<file path="config.mk">
export PLATFORM = ihp-sg13g2
export DESIGN_NAME = video_timing_lp
export DESIGN_NICKNAME = d
export VERILOG_FILES = /design/src/rtl/video_timing_lp.sv
export SDC_FILE = /design/constraint.sdc
export NUM_CORES = 1
export LEC_CHECK = 0
export ABC_AREA = 0
export BUFFER_PORTS_ARGS = -buffer_cell sg13g2_buf_2
export CAP_MARGIN = 30
export CORE_MARGIN = 25
export CORE_UTILIZATION = 60
export DETAILED_ROUTE_END_ITERATION = 8
export GPL_ROUTABILITY_DRIVEN = 0
export GPL_TIMING_DRIVEN = 1
export PLACE_DENSITY = 0.94
export SLEW_MARGIN = 20
export SYNTH_ARGS = -nofsm -noshare
export SYNTH_HDL_FRONTEND = slang
export SYNTH_SLANG_ARGS = --single-unit
</file>
<file path="constraint.sdc">
create_clock -name PIN_H16 -period 3.4 [get_ports PIN_H16]
set_clock_uncertainty 0.15 [all_clocks]
set_input_delay 1.02 -clock PIN_H16 [delete_from_list [all_inputs] [get_ports PIN_H16]]
set_output_delay 1.02 -clock PIN_H16 [all_outputs]
set_load 0.1 [all_outputs]
</file>
<file path="src/rtl/video_timing_lp.sv">
// video_timing_lp: byte-rate video timing generator with light-pen capture.
// A master-clock divider produces BYTE_EN; H/V counters drive registered
// sync / active-window / blanking decodes. A light-pen falling edge can be
// captured (one-shot or continuous) into latches read through a 4-register
// CPU window, with an optional low-active interrupt.
//
// CPU window: reads are combinational whenever PIN_CS=1 and PIN_RW=1
// (D_OE marks D_OUT as valid). A write is taken on the clock after PIN_E
// rises, using PIN_CS/PIN_RW/PIN_RS/D_IN sampled on that same clock.
module video_timing_lp #(
    parameter int unsigned CLK_DIV       = 16,
    parameter int unsigned HW            = 6,
    parameter int unsigned VW            = 9,
    parameter int unsigned H_TOTAL       = 64,
    parameter int unsigned H_ACT_START   = 12,
    parameter int unsigned H_ACT_LEN     = 40,
    parameter int unsigned H_SYNC_START  = 56,
    parameter int unsigned H_SYNC_LEN    = 5,
    parameter int unsigned H_BLK_START   = 54,
    parameter int unsigned H_BLK_LEN     = 10,
    parameter int unsigned V_TOTAL0      = 312,
    parameter int unsigned V_TOTAL1      = 263,
    parameter int unsigned V_ACT_START0  = 56,
    parameter int unsigned V_ACT_START1  = 31,
    parameter int unsigned V_ACT_LEN     = 200,
    parameter int unsigned V_SYNC_START0 = 290,
    parameter int unsigned V_SYNC_START1 = 245,
    parameter int unsigned V_SYNC_LEN    = 3,
    parameter int unsigned V_BLK_LEN     = 16
) (
    input  logic          PIN_H16,
    input  logic          PIN_SYCL,
    input  logic          PIN_MODE,
    input  logic          PIN_nCKLP,
    input  logic          PIN_CS,
    input  logic          PIN_RW,
    input  logic          PIN_E,
    input  logic [1:0]    PIN_RS,
    input  logic [7:0]    D_IN,
    output logic [7:0]    D_OUT,
    output logic          D_OE,
    output logic          PIN_SYNLT,
    output logic          PIN_nINILT,
    output logic          PIN_nSUPLT,
    output logic          PIN_nITLP,
    output logic          BYTE_EN,
    output logic [HW-1:0] HCNT,
    output logic [VW-1:0] VCNT
);

    // Divider is at least 4 bits wide so the sub-byte dot position always exists.
    localparam int unsigned DW = ($clog2(CLK_DIV) > 4) ? $clog2(CLK_DIV) : 4;

    logic [DW-1:0] div;
    logic          mode;
    logic          h_last;
    logic          v_last;
    logic [31:0]   v_total;
    logic [31:0]   v_act_start;
    logic [31:0]   v_sync_start;
    logic [31:0]   h32;
    logic [31:0]   v32;
    logic          hs, vs, ha, va, hb, vb;

    // Light-pen and CPU-side state
    logic          lp_s1, lp_s2, lp_s3;
    logic          lpe;
    logic          e_q;
    logic          e_rise;
    logic          capture;
    logic          wr_ctrl;
    logic [VW-1:0] lv;
    logic [HW-1:0] lh;
    logic [3:0]    ls;
    logic          lw;
    logic          flag;
    logic          arm;
    logic          cont;
    logic          iten;
    logic          unused_bits;

    function automatic logic in_range(input logic [31:0] val,
                                      input logic [31:0] start,
                                      input logic [31:0] len);
        return (val >= start) && (val < start + len);
    endfunction

    // Mode-dependent vertical geometry
    assign v_total      = mode ? V_TOTAL1      : V_TOTAL0;
    assign v_act_start  = mode ? V_ACT_START1  : V_ACT_START0;
    assign v_sync_start = mode ? V_SYNC_START1 : V_SYNC_START0;

    assign BYTE_EN = (div == DW'(CLK_DIV - 1));
    assign h_last  = (HCNT == HW'(H_TOTAL - 1));
    assign v_last  = (32'(VCNT) == v_total - 1);

    // Divider, H/V counters and the frame-boundary mode latch
    always_ff @(posedge PIN_H16 or posedge PIN_SYCL) begin
        if (PIN_SYCL) begin
            div  <= '0;
            HCNT <= '0;
            VCNT <= '0;
            mode <= 1'b0;
        end else if (BYTE_EN) begin
            div <= '0;
            if (h_last) begin
                HCNT <= '0;
                if (v_last) begin
                    VCNT <= '0;
                    mode <= PIN_MODE;
                end else begin
                    VCNT <= VCNT + VW'(1);
                end
            end else begin
                HCNT <= HCNT + HW'(1);
            end
        end else begin
            div <= div + DW'(1);
        end
    end

    // Range decodes from the current counter state
    assign h32 = 32'(HCNT);
    assign v32 = 32'(VCNT);
    assign hs  = in_range(h32, H_SYNC_START, H_SYNC_LEN);
    assign vs  = in_range(v32, v_sync_start, V_SYNC_LEN);
    assign ha  = in_range(h32, H_ACT_START, H_ACT_LEN);
    assign va  = in_range(v32, v_act_start, V_ACT_LEN);
    assign hb  = in_range(h32, H_BLK_START, H_BLK_LEN);
    assign vb  = in_range(v32, v_sync_start, V_BLK_LEN);

    // Registered video outputs, one clock behind the counters
    always_ff @(posedge PIN_H16 or posedge PIN_SYCL) begin
        if (PIN_SYCL) begin
            PIN_SYNLT  <= 1'b1;
            PIN_nINILT <= 1'b1;
            PIN_nSUPLT <= 1'b1;
            PIN_nITLP  <= 1'b1;
        end else begin
            PIN_SYNLT  <= ~(hs ^ vs);
            PIN_nINILT <= ~(ha & va);
            PIN_nSUPLT <= ~(hb | vb);
            PIN_nITLP  <= ~(flag & iten);
        end
    end

    // Falling edge of the synchronised pen input and rising edge of PIN_E
    assign lpe     = lp_s3 & ~lp_s2;
    assign e_rise  = PIN_E & ~e_q;
    assign capture = lpe & arm;
    assign wr_ctrl = e_rise & PIN_CS & ~PIN_RW & (PIN_RS == 2'd3);

    // Pen synchroniser, capture latches and control register; the write is
    // applied after the capture so a same-cycle ARM write survives a
    // one-shot capture, while a capture beats a same-cycle FLAG clear.
    always_ff @(posedge PIN_H16 or posedge PIN_SYCL) begin
        if (PIN_SYCL) begin
            lp_s1 <= 1'b0;
            lp_s2 <= 1'b0;
            lp_s3 <= 1'b0;
            e_q   <= 1'b0;
            lv    <= '0;
            lh    <= '0;
            ls    <= '0;
            lw    <= 1'b0;
            flag  <= 1'b0;
            arm   <= 1'b0;
            cont  <= 1'b0;
            iten  <= 1'b0;
        end else begin
            lp_s1 <= PIN_nCKLP;
            lp_s2 <= lp_s1;
            lp_s3 <= lp_s2;
            e_q   <= PIN_E;
            if (capture) begin
                lv   <= VCNT;
                lh   <= HCNT;
                ls   <= div[3:0];
                lw   <= ~PIN_nINILT;
                flag <= 1'b1;
                if (!cont) begin
                    arm <= 1'b0;
                end
            end
            if (wr_ctrl) begin
                iten <= D_IN[0];
                cont <= D_IN[2];
                if (D_IN[1]) begin
                    arm <= 1'b1;
                end
                if (D_IN[7] && !capture) begin
                    flag <= 1'b0;
                end
            end
        end
    end

    // Combinational register read mux
    always_comb begin
        D_OUT = 8'h00;
        case (PIN_RS)
            2'd0:    D_OUT = 8'(lv);
            2'd1:    D_OUT = 8'(lv >> 8);
            2'd2:    D_OUT = 8'(lh);
            default: D_OUT = {flag, arm, lw, mode, ls};
        endcase
    end

    assign D_OE        = PIN_CS & PIN_RW;
    assign unused_bits = ^D_IN[6:3];

endmodule

</file>
======== After elaboration in Yosys (flattened, before gate mapping) ========
Index checks and enable logic that the tools add are counted.
word-level totals
  input bits .............................. 17
  word-level logic and storage cells ...... 88
  register bits ........................... 52
operators by class
  bitwise operators ....................... 19
  reduce and logical (&&, ||, !) cells .... 11
  magnitude comparators ................... 11
  eq/ne operators ......................... 6
  multiplexer cells ....................... 14
  add/subtract/negate cells ............... 7
operators with widths
  cell                  count
  $eq 9x32->1           1
  $pmux 8 s3            1
  $lt 9x10->1           2
  $mux 6                3
  $mux 9                2
  $ge 6x6->1 const B    2
  $lt 6x6->1 const B    2
  $add 9x2->10 const B  1
  $add 9x5->10 const B  1
  $sub 9x1->10 const B  1
  $add 6x8->9 const B   1
  $add 9x1->9 const B   1
  $and 1x1->1           9
  $ge 9x6->1            1
  $ge 9x9->1            1
  $lt 9x9->1            1
  $not 1->1             8
  $logic_and 1x1->1     7
  $lt 6x7->1 const B    1
  $mux 1                7
  $add 6x1->6 const B   1
  $eq 6x6->1 const B    1
  $ge 6x4->1 const B    1
  $add 4x1->4 const B   1
  10 further kinds      11

======== Depth between registers and ports, before layout ========
Gate-level depths: netlist of run 1.
  word-level depth ........................ 7
  gate-level depth with buffers ........... 7

======== Least setup slack after synthesis of run 1 ========
Ideal clock, no wire load.
  path kind ............................... input -> output
  from .................................... in PIN_RS[1]
  to ...................................... out D_OUT[1]
  slack ................................... 205 ps
  path buffers ............................ 1
  stages on the path ...................... 3
  arrival time ............................ 2025 ps
  path through ............................ buf_1 a21oi_1 o21ai_1
between the ends
  word-level cells in the longest chain between the ends .. 2
  elaborated cells between the ends (all ways) .. 4
  those cells by class .................... 2 x eq/ne; 1 x mux; 1 x reduce/logical
RTL lines
  item                                      line  text
  start: declaration                        38    input logic [1:0] PIN_RS,
  $eq 2x2->1, or another cell as far along  201   case (PIN_RS)
  $pmux 8 s3 (*)                            201
  end: declaration                          40    output logic [7:0] D_OUT,
Every way passes the cells marked *; elsewhere a longest branch is shown, timed or not.

======== Final worst setup path of run 1 ========
  from .................................... in PIN_RS[0]
  to ...................................... out D_OUT[4]
The elaborated chain is that of the path after synthesis.

==> results of run 1 <==
==> power groups by stage <==
stage	combinational (W)	sequential, W	clock [W]
4_1_cts	0.0000715	0.000857	0.000231
3_3_place_gp	0.0000692	0.000867	0
2_1_floorplan	0.0000537	0.000866	0
5_1_grt	0.0000759	0.000857	0.000254
3_5_place_dp	0.0000710	0.000868	0
6_report	0.0000706	0.000857	0.000228
==> layout by cell type, fill, tap and decap left out, types with 8 or more instances in the layout <==
master,synthesis,routed
nor2_1,8,8
dfrbpq_1,52,52
nand2_1,24,24
inv_1,16,20
and2_1,10,10
buf_4,4,9
buf_1,5,20
o21ai_1,22,22
xnor2_1,10,10
mux2_1,18,18
nor2b_1,12,12
nand3_1,11,11
buf_2,5,42
==> synthesized netlist by cell type <==
cell	n	area share, %
a21o_1	4	1.1
a21oi_1	6	1.2
a221oi_1	2	0.62
a22oi_1	6	1.4
and2_1	10	1.9
and3_1	6	1.6
and4_1	2	0.62
buf_1	5	0.78
buf_2	5	0.97
buf_4	4	1.2
buf_8	2	1.0
dfrbpq_1	52	55
inv_1	16	1.9
mux2_1	18	7.0
mux2_2	1	0.43
mux4_1	1	0.82
nand2_1	24	3.7
nand2b_1	4	0.78
nand3_1	11	2.1
nand3b_1	2	0.54
nand4_1	3	0.70
nor2_1	8	1.2
nor2_2	1	0.23
nor2b_1	12	2.3
nor2b_2	1	0.27
nor3_1	2	0.39
nor3_2	1	0.35
nor4_1	2	0.47
nor4_2	1	0.47
o21ai_1	22	4.3
or3_1	2	0.54
xnor2_1	10	3.1
xor2_1	4	1.2
==> critical path: cells and delay by family <==
kind	cells	cell delay, ns
buffers and inverters	2	0.36
AND/OR/NAND/NOR	2	0.34
AO/OA/AOI/OAI	1	0.05
==> per-layer routing <==
metal | part of all wire, % | up-vias
Metal1 | - | 1007
Metal4 | 3.2 | 0
Metal3 | 40 | 47
Metal5 | 0 | -
Metal2 | 57 | 856
==> worst max path at each step <==
stage / startpoint / end / slack, ns
floorplan: PIN_RS[1] / D_OUT[1] / 0.21
global placement: PIN_RS[0] / D_OUT[4] / 0.50
detailed placement: PIN_RS[0] / D_OUT[4] / 0.44
CTS: PIN_RS[0] / D_OUT[4] / 0.44
global route: PIN_RS[0] / D_OUT[2] / 0.38
finish: PIN_RS[0] / D_OUT[4] / 0.45
==> sequential cells by signal (all words and copies together) (netlist names) <==
register	count
lp_s2	1
PIN_SYNLT	1
PIN_nINILT	1
iten	1
cont	1
arm	1
div	4
lv	9
lp_s1	1
PIN_nITLP	1
lw	1
e_q	1
PIN_nSUPLT	1
mode	1
ls	4
flag	1
lh	6
VCNT	9
lp_s3	1
HCNT	6
==> area by class of cell <==
| cell class | instances | area, um^2 |
|---|---|---|
| repair buffers | 62 | 526 |
| clock buffers | 9 | 131 |
| inverters | 16 | 87.1 |
| multi-input cells | 166 | 1850 |
| flip-flops and latches | 52 | 2550 |
| fillers | 330 | 2110 |
| clock inverters | 4 | 21.8 |
==> metrics by stage <==
step                      cells  power, W
final                       309   0.00116
after global routing        309   0.00119
after CTS                   309   0.00116
after detailed placement    296  0.000939
after global placement      296  0.000937
after floorplan             250  0.000920
==> cell families (layout without fill, tap and decap cells) <==
logic type,Yosys count,after routing
buffers and inverters,32,91
xor gates and xnor gates,14,14
muxes,20,20
and+or+nand+nor,92,92
AOI/OAI and AO/OA,40,40
DFF,52,52
==> flow_summary.toml, run 1 <==
[status]
status = "finished, final reports clean"

[sta]
fanout_violations = 0
fin_crit_sh_pct = 86.7
worst_pin_slew_ns = 0.377
fmaxAchievable_mhz = 339
period_minus_slack_ns = 2.95
hold_viol_final = 0
slew_viol_final = 0
fin_ws_ns = 0.451
hold_ws_ns = 0.0562
finalSetupTns_ns = 0
setup_viol = 0
slew_headroom_pct = 85.0
rsz0062_at_grt = "no"

[min_path]
hold_class = "register to register"
worstHoldStart = "lp_s1"
holdPathStages = 0
min_to = "lp_s2"

[clocking]
clk_pin_slew_ns = 0.05
cts_tree = "built"
numCtsBuffers = 9
h-tree-depth = 3
root_buffer = "buf_4"
clk_latency_ns = 0.23
clk_path_buf_depth = 2
cts_resized = 0
cts_setup_buffers = 0
cts.sinks = 52
holdBufCountCts = 0

[global_routing]
grt_pass1_vias = 1948
grt_start_max_net_pins = 9
overflow = 0
track_usage_pct = 5.96
use_metal4_pct = 0.304
grt_pass1_wl_um = 12900
metal2_usage_pct = 15.8
antenna_found_initial = 0
busiest_layer = "Metal2"
grtUsagemetal3_pct = 8.56

[routing]
drt_iter0_markers = 89
wl_per_cell_um = 26.2
vias_per_cell = 6.18
wirelength_um = 8090
antenna_left = 0
vias = 1910
wl_metal2_um = 4620
drc = 0
dr.pass1.iters = 4
wl_metal3_um = 3210
wl_metal4_um = 262

[floorplanning]
rows = 22
dieHeight_um = 138
start_util_pct = 64.2
die_w_um = 138
core-area_um2 = 7260
n_tap_cell = 0
dieArea_um2 = 19100
io_pins = 46

[synthesis]
avgSynthCellArea_um2 = 18.7
synth_compound_area_share_pct = 8.55
syn-num-nets = 267
synth_area_um2 = 4670
synth_cell_types = 33
synthXorXnorAreaFrac_pct = 4.35
synthCells = 250
synth-seq-cells = 52
synth-seq-area-share_pct = 54.6
yosys_warnings = 1
synthSimpleGateAreaFrac_pct = 18.4
synthMuxAreaShare_pct = 8.24
synth_comb_area_leader = "simple AND/OR/NAND/NOR gates"

[layout]
area_growth_pct = 10.5
final_cell_area_um2 = 5160
fin_nets = 324
antenna_cells = 0
final_core_util_pct = 71.0
drive_above_1_share_pct = 18.1

[setup_path]
max_stage_delay_ns = 0.24
r2r_start = "div[1]"
crit_path_frequent_cell = "buf_2"
required_ns = 2.23
cp_max_fo = 8
reg2regPathDepth = 6
critical_path_class = "input pin to primary output"
crit_path_end_kind = "primary output"
arrival_ns = 1.78
slowest_stage = "buf_2"
timing.rr.end = "VCNT[7]"
r2r_slack_ns = 1.67
worstPathCellList = "buf_2 -> and2_1 -> nand2_1 -> o21ai_1 -> buf_2"
start_kind = "input pin"

[power]
power_leakage_nw = 161
clock_power_share_pct = 19.7
p_per_area_nw_per_um2 = 224
p_int_w = 0.000974
power.share.switching_pct = 15.7
share_seq_of_total_power_pct = 74.2
pwr-share-comb_pct = 6.1
ir_drop_mv = 1.21
p_switching_w = 0.000182

[place]
dp.final_hpwl_um = 6310
port_buffers = 41
pre_cts_ws_ns = 0.443
post_dp_cell_area_um2 = 5010

[run]
cap_violations = 0
Note: power is estimated with default switching activity, not from simulation.
==> inputs of run 2 (changes only) <==
--- a/config.mk
+++ b/config.mk
@@ -8,12 +8,12 @@
 export ABC_AREA = 0
 export BUFFER_PORTS_ARGS = -buffer_cell sg13g2_buf_2
 export CAP_MARGIN = 30
-export CORE_MARGIN = 25
-export CORE_UTILIZATION = 60
+export CORE_MARGIN = 20
+export CORE_UTILIZATION = 25
 export DETAILED_ROUTE_END_ITERATION = 8
 export GPL_ROUTABILITY_DRIVEN = 0
 export GPL_TIMING_DRIVEN = 1
-export PLACE_DENSITY = 0.94
+export PLACE_DENSITY = 0.5
 export SLEW_MARGIN = 20
 export SYNTH_ARGS = -nofsm -noshare
 export SYNTH_HDL_FRONTEND = slang
==> run 2 against run 1 <==
  * Clock power grew 7%
  * Die area increased by 63%
  * Power grew 1.2%
  * Register-to-register slack better by 0.07 ns
  * First-iteration DRC count is 19% lower
  * Wire length is 8.8% higher
  * Maximum frequency down 2.6%
  * Sequential share of layout area is 0.14 points lower
  * Via count shrank 3.1%
  * Critical endpoint is now D_OUT[0]
==> flow_summary.toml, run 2 (synthesized netlist as in run 1, its figures left out) <==
[status]
status = "finished, final reports clean"

[global_routing]
grt_start_max_net_pins = 9
overflow = 0
antenna_found_initial = 0
track_usage_pct = 4.03
grt_pass1_vias = 1992
grt_pass1_wl_um = 13800

[routing]
antenna_left = 0
drt_iter0_markers = 72
drc = 0
wl_per_cell_um = 28.3
dr.pass1.iters = 4
wirelength_um = 8800
vias = 1850
vias_per_cell = 5.95

[setup_path]
crit_path_end_kind = "primary output"
slowest_stage = "mux4_1"
cp_max_fo = 7
start_kind = "input pin"
critical_path.top_delay_family = "buffers and inverters"
max_stage_delay_ns = 0.26
critPathBufInv = 4
worstPathCellList = "buf_2 -> buf_1 -> buf_1 -> mux4_1 -> buf_2"
r2r_start = "div[1]"
cp-startpoint = "PIN_RS[1]"
required_ns = 2.23
arrival_ns = 1.86
critical_path_class = "input pin to primary output"

[layout]
antenna_cells = 0
fin_nets = 326
reg_top3 = "VCNT x9, lv x9"
final_cell_mix = "52 x dfrbpq_1, 42 x buf_2, 24 x nand2_1, 22 x o21ai_1, 22 x buf_1"
layout_commonest_cell = "dfrbpq_1"
final_cell_count_no_fill = 311
area_growth_pct = 10.8
final_cell_area_um2 = 5170
drive_above_1_share_pct = 18.0

[sta]
worst_pin_slew_ns = 0.324
period_minus_slack_ns = 3.03
rsz0062_at_grt = "no"
setup_viol = 0
hold_viol_final = 0
slew_headroom_pct = 87.1
fin_crit_sh_pct = 89.0
hold_ws_ns = 0.0485
slew_viol_final = 0
finalSetupTns_ns = 0
fanout_violations = 0
fmaxAchievable_mhz = 330

[run]
cap_violations = 0

[clocking]
cts_setup_buffers = 0
holdBufCountCts = 0
cts_tree = "built"
cts_resized = 0
h-tree-depth = 3
numCtsBuffers = 9
clk_path_buf_depth = 2
cts.sinks = 52
clk_pin_slew_ns = 0.05
root_buffer = "buf_4"
clk_latency_ns = 0.24

[min_path]
worstHoldStart = "lp_s1"
hold_class = "register to register"

[place]
place_inst = 298
post_dp_cell_area_um2 = 5020
dp.final_hpwl_um = 6760
port_buffers = 41

[floorplanning]
start_util_pct = 25.9
n_tap_cell = 0
die_w_um = 177
io_pins = 46
core-area_um2 = 18000
rows = 35
dieHeight_um = 177
dieArea_um2 = 31200

[power]
power.share.switching_pct = 16.7
ir_drop_mv = 1.66
p_per_area_nw_per_um2 = 226
power_w = 0.00117
power_leakage_nw = 818
share_seq_of_total_power_pct = 73.1
p_int_w = 0.000973
pwr-share-comb_pct = 6.1
clock_power_share_pct = 20.8
p_switching_w = 0.000196
[run 2: cell type report]
cell class              count  area (um^2)
inverters                  16         87.1
multi-input cells         166         1850
flip-flops and latches     52         2550
fillers                  1246        12900
repair buffers             64          541
clock inverters             4         21.8
clock buffers               9          131
[run 2: path summary, 6_finish.rpt]
check | end | slack (ns) | cells after the start
setup / recovery | D_OUT[0] | 0.37 | 5
hold / removal | lp_s2 | 0.05 | 0
setup reg to reg | mode | 1.74 | 5
hold reg to reg | lp_s2 | 0.05 | 0
max in group asynchronous | HCNT[2] | 1.49 | 5
min in group asynchronous | VCNT[6] | 0.94 | 2
[run 2: per-layer routing]
metal,up-vias,wire length [um],track usage (%)
Metal1,1019,-,-
Metal2,825,4590,9.78
Metal3,6,4190,6.70
Metal4,0,22,0
Metal5,-,0,0
[run 2: through the flow]
| stage | util [%] | setup slack, ns |
|---|---|---|
| 6_report | 28.7 | 0.374 |
| 5_1_grt | 28.7 | 0.281 |
| 4_1_cts | 28.7 | 0.360 |
| 3_5_place_dp | 27.8 | 0.389 |
| 3_3_place_gp | 27.8 | 0.393 |
| 2_1_floorplan | - | 0.205 |
[run 2: power by group through the flow]
stage / Clock (W) / Sequential (W) / Combinational, W
2_1_floorplan: 0 / 0.000866 / 0.0000537
3_3_place_gp: 0 / 0.000868 / 0.0000714
3_5_place_dp: 0 / 0.000869 / 0.0000719
4_1_cts: 0.000253 / 0.000856 / 0.0000721
5_1_grt: 0.000275 / 0.000856 / 0.0000760
6_report: 0.000244 / 0.000856 / 0.0000709
